`src/rtl/axis_delay_line.sv`:
```
// AXI-Stream fixed-latency delay line: LATENCY retimed stages carrying data/user/last with per-stage valid.
// Optional AXIS_DELAY_SKID_EN adds a 2-entry output skid so s_axis_tready is registered.
module axis_delay_line #(
  parameter int DATA_W  = 128,
  parameter int USER_W  = 1,
  parameter int LATENCY = 9,
  localparam int CNT_W  = $clog2(LATENCY + 3)
) (
  input  logic              aclk,
  input  logic              arstn,
  input  logic              flush,
  input  logic [DATA_W-1:0] s_axis_tdata,
  input  logic [USER_W-1:0] s_axis_tuser,
  input  logic              s_axis_tlast,
  input  logic              s_axis_tvalid,
  output logic              s_axis_tready,
  output logic [DATA_W-1:0] m_axis_tdata,
  output logic [USER_W-1:0] m_axis_tuser,
  output logic              m_axis_tlast,
  output logic              m_axis_tvalid,
  input  logic              m_axis_tready,
  output logic [CNT_W-1:0]  occupancy
);

  logic [DATA_W-1:0] st_data [LATENCY];
  logic [USER_W-1:0] st_user [LATENCY];
  logic [LATENCY-1:0] st_last;
  logic [LATENCY-1:0] st_vld;
  logic advance;
  logic in_xfer;
  logic out_xfer;

  assign in_xfer = s_axis_tvalid & s_axis_tready;

  // Payload registers carry no reset; only the valid chain qualifies them.
  always_ff @(posedge aclk) begin
    if (advance) begin
      st_data[0] <= s_axis_tdata;
      st_user[0] <= s_axis_tuser;
      st_last[0] <= s_axis_tlast;
      for (int k = 1; k < LATENCY; k++) begin
        st_data[k] <= st_data[k-1];
        st_user[k] <= st_user[k-1];
        st_last[k] <= st_last[k-1];
      end
    end
  end

  always_ff @(posedge aclk or negedge arstn) begin
    if (!arstn) begin
      st_vld <= '0;
    end else if (flush) begin
      st_vld <= '0;
    end else if (advance) begin
      st_vld[0] <= in_xfer;
      for (int k = 1; k < LATENCY; k++) begin
        st_vld[k] <= st_vld[k-1];
      end
    end
  end

`ifdef AXIS_DELAY_SKID_EN
  logic [DATA_W-1:0] sk_data [2];
  logic [USER_W-1:0] sk_user [2];
  logic [1:0] sk_last;
  logic [1:0] skid_count;
  logic [1:0] skid_count_next;
  logic [1:0] wr_pos;
  logic ready_q;
  logic push;
  logic pop;

  // The pipe only moves when the skid is guaranteed a free slot, decided a cycle early.
  assign advance       = ready_q & !flush;
  assign s_axis_tready = advance;
  assign push          = advance & st_vld[LATENCY-1];
  assign pop           = (skid_count != 2'd0) & m_axis_tready;
  assign wr_pos        = skid_count - {1'b0, pop};
  assign out_xfer      = pop;

  always_comb begin
    skid_count_next = skid_count + {1'b0, push} - {1'b0, pop};
    if (flush) skid_count_next = 2'd0;
  end

  always_ff @(posedge aclk or negedge arstn) begin
    if (!arstn) begin
      skid_count <= 2'd0;
      ready_q    <= 1'b0;
    end else begin
      skid_count <= skid_count_next;
      ready_q    <= (skid_count_next < 2'd2) & !flush;
    end
  end

  // Head is always entry 0; a simultaneous push lands after the shifted entry.
  always_ff @(posedge aclk) begin
    if (pop) begin
      sk_data[0] <= sk_data[1];
      sk_user[0] <= sk_user[1];
      sk_last[0] <= sk_last[1];
    end
    if (push) begin
      sk_data[wr_pos[0]] <= st_data[LATENCY-1];
      sk_user[wr_pos[0]] <= st_user[LATENCY-1];
      sk_last[wr_pos[0]] <= st_last[LATENCY-1];
    end
  end

  assign m_axis_tdata  = sk_data[0];
  assign m_axis_tuser  = sk_user[0];
  assign m_axis_tlast  = sk_last[0];
  assign m_axis_tvalid = (skid_count != 2'd0);
`else
  assign advance       = !flush & (m_axis_tready | !st_vld[LATENCY-1]);
  assign s_axis_tready = advance;
  assign m_axis_tdata  = st_data[LATENCY-1];
  assign m_axis_tuser  = st_user[LATENCY-1];
  assign m_axis_tlast  = st_last[LATENCY-1];
  assign m_axis_tvalid = st_vld[LATENCY-1];
  assign out_xfer      = m_axis_tvalid & m_axis_tready;
`endif

  // Beats moving from pipe into skid stay counted; only the boundary transfers change the total.
  always_ff @(posedge aclk or negedge arstn) begin
    if (!arstn) begin
      occupancy <= '0;
    end else if (flush) begin
      occupancy <= '0;
    end else if (in_xfer && !out_xfer) begin
      occupancy <= occupancy + CNT_W'(1);
    end else if (!in_xfer && out_xfer) begin
      occupancy <= occupancy - CNT_W'(1);
    end
  end

endmodule
```
`config.mk`:
```
export PLATFORM = asap7
export DESIGN_NAME = axis_delay_line
export DESIGN_NICKNAME = d
export VERILOG_FILES = /design/src/rtl/axis_delay_line.sv
export SDC_FILE = /design/constraint.sdc
export NUM_CORES = 1
export LEC_CHECK = 0
export BUFFER_PORTS_ARGS = -buffer_cell BUFx3_ASAP7_75t_R
export CORE_MARGIN = 2
export CORE_UTILIZATION = 50
export CORNER = TC
export CTS_CLUSTER_DIAMETER = 40
export DETAILED_ROUTE_END_ITERATION = 10
export PLACE_DENSITY_LB_ADDON = 0.05
export SETUP_SLACK_MARGIN = 40.0
export SYNTH_ARGS = -nofsm -noshare
export SYNTH_HDL_FRONTEND = slang
export SYNTH_SLANG_ARGS = --single-unit
```
`constraint.sdc`:
```
# times in ps, capacitances in fF
create_clock -name aclk -period 450 [get_ports aclk]
set_input_delay 90 -clock aclk [delete_from_list [all_inputs] [get_ports aclk]]
set_output_delay 90 -clock aclk [all_outputs]
set_load 2 [all_outputs]
```
# After elaboration in Yosys (flattened, before gate mapping)
# Memory sizes are Yosys's and may differ from the RTL's.
# Cells that the tools add are included.
# op_classes
reduce_logical	8
n_addsub	2
n_mux	7
bitwise_logic	4
# op_table
op	count
$mux 9	2
$mux 4	3
$add 4x1->4 const B	1
$logic_not 1->1	4
$sub 4x1->4 const B	1
$and 1x1->1	3
$reduce_bool 3->1	1
$logic_and 1x1->1	2
$mux 1	2
$reduce_bool 2->1	1
$or 1x1->1	1
# totals
inputBits	135
ram_bits	1161
wordCells	26
mem_count	2
regBits	22
# memory_table
name	depth	width	read_ports	rd_ports_with_merged_regs	write_ports	line	rtl
st_data	9	128	9	0	9	25	logic [DATA_W-1:0] st_data [LATENCY];
st_user	9	1	9	0	9	26	logic [USER_W-1:0] st_user [LATENCY];

# Depth between registers and ports, before layout
# Gate-level depths: netlist of the first run.
# depth
depth_word	9
ltp_mapped	9
depth_no_buf	5

# Worst setup path before layout of the first run
# No wires, ideal clock.
# synth_path
kind	input-to-output
startpoint	in flush
endpoint	out s_axis_tready
t_arrival_ps	248.7
stages	7
slack_ps	111.3
path_buffers	5
cell_sequence	BUFx2 -> AO21x1 -> BUFx6f -> INVx6 -> BUFx12f -> BUFx3 -> BUFx3
# synth_via
elab_chain_cells	2
# synth_lines
element	line	rtl
start, declared	11	input logic flush,
$logic_not 1->1	115	assign advance = !flush & (m_axis_tready | !st_vld[LATENCY-1]);
$and 1x1->1	115	
end, declared	16	output logic s_axis_tready,
# No other way between the ends.

==> results of run 1 <==
==> path summary, 6_finish.rpt <==
kind	startpoint	to	slack, ps
min in group asynchronous	arstn	occupancy[0]	26
hold / removal	s_axis_tdata[54]	st_data[0][54]	12
setup / recovery	st_vld[8]	st_data[0][181]	23
max in group asynchronous	arstn	st_vld[4]	396
hold reg to reg	st_data[0][291]	st_data[0][291]	51
setup reg to reg	st_vld[8]	st_data[0][181]	23
==> per-stage QoR <==
step / instances / setup WS [ps] / util (%) / hold WS, ps
floorplan: 4106 / 111 / - / 50.7
global placement: 4375 / 51.7 / 51.6 / 51.8
detailed placement: 4375 / 38.9 / 51.6 / 52.2
CTS: 4633 / 57.7 / 54.7 / 0.171
global route: 4641 / 54.0 / 54.7 / 0.0343
finish: 4641 / 22.9 / 54.7 / 12.1
==> per-layer routing <==
metal  routed length (um)  vias to the layer above  part of all wire (%)  track usage (%)
M1                      -                    13342                     -                -
M2                   4200                    15471                    49             18.2
M3                   3470                      603                    41             11.4
M4                    494                      242                   5.8             2.09
M5                    308                        2                   3.6             1.56
M6                      7                        0                 0.083                0
M7                      0                        -                     0                0
==> what timing repair did <==
item,CTS,global route
hold buffers,142,7
endpoints found under the setup margin,1,25
gates resized for setup,0,3
setup buffers,2,0
hold endpoints to repair,146,7
pin swaps,1,0
==> state kept, by name, summed over array words and instances, names as in the netlist <==
register	count
st_user	9
occupancy	4
st_vld	9
st_last	9
st_data	1152
==> cell families after synthesis <==
family / Yosys count / synth area share [%]
AOI/OAI and AO/OA: 1189 / 21.4
and+or+nand+nor: 1188 / 16.7
DFF: 1183 / 55.7
buffers and inverters: 530 / 6.04
xor gates and xnor gates: 3 / 0.0774
other: 1 / 0.00704
==> cell usage in the layout (no fill, tap or decap), drive strengths merged, types with 2 or more instances in the layout <==
| cell | netlist | routed |
|---|---|---|
| AND3 | 2 | 2 |
| TIEHI | 1 | 13 |
| INV | 139 | 147 |
| OA21 | 133 | 133 |
| OR3 | 2 | 2 |
| DFFHQN | 1170 | 1170 |
| XNOR2 | 3 | 3 |
| AOI21 | 910 | 910 |
| NOR2 | 135 | 135 |
| AO21 | 134 | 134 |
| CKINVDC | 0 | 2 |
| NAND2 | 134 | 134 |
| BUF | 391 | 593 |
| OR2 | 2 | 2 |
| DFFASRHQN | 13 | 13 |
| OAI22 | 7 | 7 |
| AND2 | 912 | 912 |
==> power groups by stage <==
stage | clock (mW) | sequential (mW) | combinational [mW]
after global placement | 0 | 4.23 | 1.01
after floorplan | 0 | 4.19 | 0.915
after detailed placement | 0 | 4.24 | 1.02
final | 2.22 | 4.12 | 1.03
after CTS | 2.27 | 4.13 | 1.04
after global routing | 2.36 | 4.15 | 1.10
==> cell type report <==
| cell class | count | area [um2] | area share [%] |
|---|---|---|---|
| tap | 323 | 9.42 | 1.41 |
| timing repair buffer | 489 | 43.3 | 6.47 |
| clock buffer | 104 | 25.5 | 3.80 |
| sequential | 1183 | 346 | 51.6 |
| inverter | 139 | 6.49 | 0.968 |
| clock inverter | 10 | 1.11 | 0.165 |
| multi-input combinational | 2380 | 238 | 35.5 |
| tie | 13 | 0.569 | 0.0848 |
==> worst register-to-register path, stage delays in order, from the launching register on <==
cell,delay [ps]
DFFASRHQNx1,63
INVx2,11
AO21x2,42
BUFx3,38
BUFx6f,27
BUFx10,78
AOI21x1,144
==> flow_metrics.env, run 1 <==
export IMPL_pin_count_of_the_biggest_net_entering_global_routing=125
export IMPL_syn_avg_cell_area_um2=0.152
export IMPL_synth_most_common_cell="DFFHQNx1"
export IMPL_end_kind="flip-flop"
export IMPL_finalCritPeriodShare_pct=94.9
export IMPL_cp_buffers_inverters=4
export IMPL_timing_hold_worst_class="in -> reg"
export IMPL_routed_via_density=6.39
export IMPL_yosysWarningCount=3
export IMPL_min_delay_path_depth=3
export IMPL_combinational_group_share_of_total_power_pct=14.0
export IMPL_synth_top_cells_by_count="DFFHQNx1 (1170), AND2x2 (912), AOI21x1 (910)"
export IMPL_cts_tree="built"
export IMPL_final_cell_area_um2=670
export IMPL_setup_viol_count_final=0
export IMPL_power_mw=7.38
export IMPL_numCtsBuffers=61
export IMPL_critical_path_top_delay_family="buffers and inverters"
export IMPL_slew_viol_final=41
export IMPL_fin_setup_tns_ps=0
export IMPL_netlist_area_leader_share_pct=54.9
export IMPL_cts_clk_slew_worst_paths_ps=19
export IMPL_p_sw_mw=1.83
export IMPL_cts_htree_levels=2
export IMPL_drt_iter0_drc=746
export IMPL_layout_area_overhead_vs_synth_pct=7.88
export IMPL_power_leakage_nw=591
export IMPL_synth_top_cells_by_area="DFFHQNx1 (55%), AOI21x1 (17%), AND2x2 (13%), BUFx2 (4.0%), OA21x2 (2.2%)"
export IMPL_coreArea_mm2=0.00122
export IMPL_synth_seq_area_share_pct=55.7
export IMPL_number_of_i_o_port_buffers=270
export IMPL_fillers=6043
export IMPL_fp_dieH_um=39.3
export IMPL_synth_cell_types=28
export IMPL_rsz0062_at_grt="false"
export IMPL_synth_seq_cells=1183
export IMPL_crit_required_ps=535
export IMPL_timing_max_cap_violations=0
export IMPL_drt_pre_antenna_iters=4
export IMPL_antenna_violating_nets_post_route=0
export IMPL_relSlewSlack_pct=-5.99
export IMPL_final_net_count=4402
export IMPL_power_ir_vdd_worst_uv=4830
export IMPL_floorplan_die_width_um=39.3
export IMPL_drive_gt1_share_pct=38.4
export IMPL_clk_root_buffer_cell="BUFx8"
export IMPL_remaining_drc_errors=0
export IMPL_dieArea_mm2=0.00154
export IMPL_finalHoldViolations=0
export IMPL_ys_flop_type="DFFHQNx1"
export IMPL_cp_slowest_stage_delay_ps=63
export IMPL_post_synth_inst_count=4094
export IMPL_power_share_switching_pct=24.8
export IMPL_clkLatencyLatePin_ps=111
export IMPL_cell_internal_pwr_mw=5.55
export IMPL_grt_overflow_total=0
export IMPL_failed_checks="max-slew violations"
export IMPL_startpoint_type="flip-flop"
export IMPL_synth_top_cell_by_area="DFFHQNx1"
export IMPL_max_freq_mhz=2340
export IMPL_worstSetupPathType="reg -> reg"
export IMPL_final_wl_um=8480
export IMPL_crit_slowest_cell="DFFASRHQNx1"
export IMPL_power_density_mw_per_mm2=11000
export IMPL_antenna_diode_count=0
export IMPL_layout_min_cycle_time_ps=427
export IMPL_num_rows=129
export IMPL_first_global_vias=27576
export IMPL_worst_r2r_cell_count=6
export IMPL_grt_pass1_wl_um=14200
export IMPL_total_vias_in_the_final_route=29660
export IMPL_clkPwrFrac_pct=30.1
export IMPL_ioPinCount=271
export IMPL_critical_path_cell_count=6
export IMPL_sequentialPowerShare_pct=55.9
export IMPL_placed_area_um2=632
export IMPL_grt_total_usage_pct=6.71
export IMPL_hpwlAfterDp_um=5770
export IMPL_clockBufferDepth=3
export IMPL_status="complete, but fails checks"
export IMPL_clkSinkCount=1183
export IMPL_crit_path_cell_trace="INVx2 -> AO21x2 -> BUFx3 -> BUFx6f -> BUFx10 -> AOI21x1"
export IMPL_place_gp_congestion=0.529
export IMPL_drt_wirelength_per_cell_um=1.83
export IMPL_worst_ep_arrival_time_ps=512
export IMPL_mapped_area_um2=621
export IMPL_actual_transition_at_the_worst_max_transition_pin_ps=339
export IMPL_critPathMaxFanout=93
export IMPL_setup_skew_ps=13.3
export IMPL_initial_core_util_pct=50.7
export IMPL_asyncSetResetFlopFracSynth_pct=1.10
No activity file was read; power rests on OpenSTA's default activity.
==> inputs of run 2 (changes only) <==
--- a/config.mk
+++ b/config.mk
@@ -6,6 +6,8 @@
 export NUM_CORES = 1
 export LEC_CHECK = 0
 export BUFFER_PORTS_ARGS = -buffer_cell BUFx3_ASAP7_75t_R
+export CELL_PAD_IN_SITES_DETAIL_PLACEMENT = 1
+export CELL_PAD_IN_SITES_GLOBAL_PLACEMENT = 1
 export CORE_MARGIN = 2
 export CORE_UTILIZATION = 50
 export CORNER = TC
==> flow_metrics.env, run 2 (synthesis results as in run 1) <==
export IMPL_fin_setup_tns_ps=0
export IMPL_final_wl_um=8710
export IMPL_most_common_layout_cells="DFFHQNx1 (1170), AND2x2 (912), AOI21x1 (910), BUFx3 (291), BUFx2 (145)"
export IMPL_power_ir_vdd_worst_uv=4360
export IMPL_critPathMaxFanout=91
export IMPL_numCtsBuffers=60
export IMPL_status="complete, but fails checks"
export IMPL_setup_skew_ps=12.4
export IMPL_antenna_violating_nets_post_route=0
export IMPL_power_leakage_nw=586
export IMPL_timing_max_cap_violations=0
export IMPL_clk_root_buffer_cell="BUFx8"
export IMPL_layout_commonest_cell="DFFHQNx1"
export IMPL_cell_internal_pwr_mw=5.46
export IMPL_actual_transition_at_the_worst_max_transition_pin_ps=340
export IMPL_reg_with_most_ffs="st_data"
export IMPL_register_area_um2=346
export IMPL_relSlewSlack_pct=-6.15
export IMPL_first_global_vias=28786
export IMPL_ioPinCount=271
export IMPL_initial_core_util_pct=50.7
export IMPL_end_kind="flip-flop"
export IMPL_grt_overflow_total=0
export IMPL_remaining_drc_errors=0
export IMPL_setup_viol_count_final=0
export IMPL_drt_iter0_drc=781
export IMPL_timing_rr_end="st_data[0][511]"
export IMPL_final_net_count=4364
export IMPL_timing_hold_worst_class="in -> async"
export IMPL_rsz0062_at_grt="true"
export IMPL_layout_min_cycle_time_ps=407
export IMPL_clockBufferDepth=3
export IMPL_setup_slack_ps=43.2
export IMPL_grt_total_usage_pct=6.92
export IMPL_clkLatencyLatePin_ps=110
export IMPL_multi_input_comb_area_um2=238
export IMPL_hpwlAfterDp_um=5920
export IMPL_wl_m4_um=529
export IMPL_wl_m2_um=4120
export IMPL_clkSinkCount=1183
export IMPL_sequentialPowerShare_pct=56.6
export IMPL_p_sw_mw=1.82
export IMPL_clkPwrFrac_pct=29.2
export IMPL_fillers=7440
export IMPL_power_share_switching_pct=24.9
export IMPL_combinational_group_share_of_total_power_pct=14.1
export IMPL_rrSetupSlack_ps=43
export IMPL_number_of_i_o_port_buffers=270
export IMPL_drt_wirelength_per_cell_um=1.90
export IMPL_post_cts_resized=0
export IMPL_fp_dieH_um=39.3
export IMPL_drt_pre_antenna_iters=4
export IMPL_cts_tree="built"
export IMPL_cts_htree_levels=2
export IMPL_grt_pass1_wl_um=14600
export IMPL_dieArea_mm2=0.00154
export IMPL_crit_required_ps=535
export IMPL_largest_register_ff_count=1152
export IMPL_coreArea_mm2=0.00122
export IMPL_startpoint_type="flip-flop"
export IMPL_routed_wl_m3_um=3740
export IMPL_antenna_diode_count=0
export IMPL_worstSetupPathType="reg -> reg"
export IMPL_pin_count_of_the_biggest_net_entering_global_routing=104
export IMPL_failed_checks="max-slew violations"
export IMPL_layout_area_overhead_vs_synth_pct=7.20
export IMPL_crit_reg2reg_launch="st_vld[8]"
export IMPL_fin_hold_ws_ps=11.6
export IMPL_power_density_mw_per_mm2=10900
export IMPL_max_freq_mhz=2460
export IMPL_drive_gt1_share_pct=37.7
export IMPL_num_rows=129
export IMPL_finalHoldViolations=0
export IMPL_place_gp_congestion=0.520
export IMPL_worst_ep_arrival_time_ps=491
export IMPL_total_vias_in_the_final_route=29866
export IMPL_dp_slack_ps=51.9
export IMPL_worst_r2r_cell_count=6
export IMPL_slew_viol_final=24
export IMPL_floorplan_die_width_um=39.3
export IMPL_routed_via_density=6.50
export IMPL_finalCritPeriodShare_pct=90.4
export IMPL_cts_clk_slew_worst_paths_ps=17
[run 2: cell count changes in the layout (fill, tap and decap cells not counted), moves of 2 or more]
cell     previous run  this run
BUFx16f            58        56
BUFx2             160       145
BUFx24              3         6
BUFx3             310       291
BUFx10             22        19
AND2x2            910       912
BUFx4f             16        14
BUFx6f             18        12
AND2x4              2         0
[run 2: area by class of cell]
| class | instances | share of cell area, % |
|---|---|---|
| multi-input cells | 2380 | 35.7 |
| tie cells | 13 | 0.0854 |
| well taps | 323 | 1.41 |
| repair buffers | 452 | 6.17 |
| inverters | 139 | 0.974 |
| flip-flops and latches | 1183 | 52.0 |
| clock inverters | 10 | 0.160 |
| clock buffers | 96 | 3.55 |
[run 2: power by group through the flow]
stage	combinational, mW	clock [mW]	sequential, mW
floorplan	0.915	0	4.19
global placement	1.01	0	4.23
detailed placement	1.02	0	4.24
CTS	1.05	2.17	4.14
global route	1.10	2.26	4.15
finish	1.03	2.13	4.12
[run 2: metal layers]
metal,track usage (%),vias to the layer above
M3,12.3,554
M7,0,-
M6,0,0
M2,17.9,15798
M1,-,13259
M4,2.23,253
M5,1.68,2
[run 2: worst max-delay path, stage by stage, from the launching register on]
cell and delay (ps):
DFFASRHQNx1 66, INVx2 14, AO21x2 41, CKINVDCx16 23, BUFx24 70, AND2x2 51, AOI21x1 13
[run 2: worst max path at each step]
stage	from	to	slack [ps]	cells after the start
final	st_vld[8]	st_data[0][511]	43	6
after global routing	st_vld[8]	st_data[0][806]	39	6
after CTS	st_vld[8]	s_axis_tready	42	4
after detailed placement	m_axis_tready	st_data[0][1081]	52	7
after global placement	m_axis_tready	st_data[0][1081]	46	7
after floorplan	flush	s_axis_tready	111	7
[run 2: repair_timing]
action	CTS	global route
endpoints found under the hold margin	146	0
setup buffers	2	0
cloned	0	0
hold buffers	135	0
endpoints found under the setup margin	1	8
pin swaps	1	1
[run 2: metrics by stage]
| stage | cell area [um2] | instances | power, mW | util [%] |
|---|---|---|---|---|
| 2_1_floorplan | 622 | 4106 | 5.11 | - |
| 3_3_place_gp | 631 | 4353 | 5.24 | 51.6 |
| 3_5_place_dp | 631 | 4353 | 5.26 | 51.6 |
| 4_1_cts | 666 | 4596 | 7.36 | 54.4 |
| 5_1_grt | 666 | 4596 | 7.51 | 54.4 |
| 6_report | 666 | 4596 | 7.28 | 54.4 |
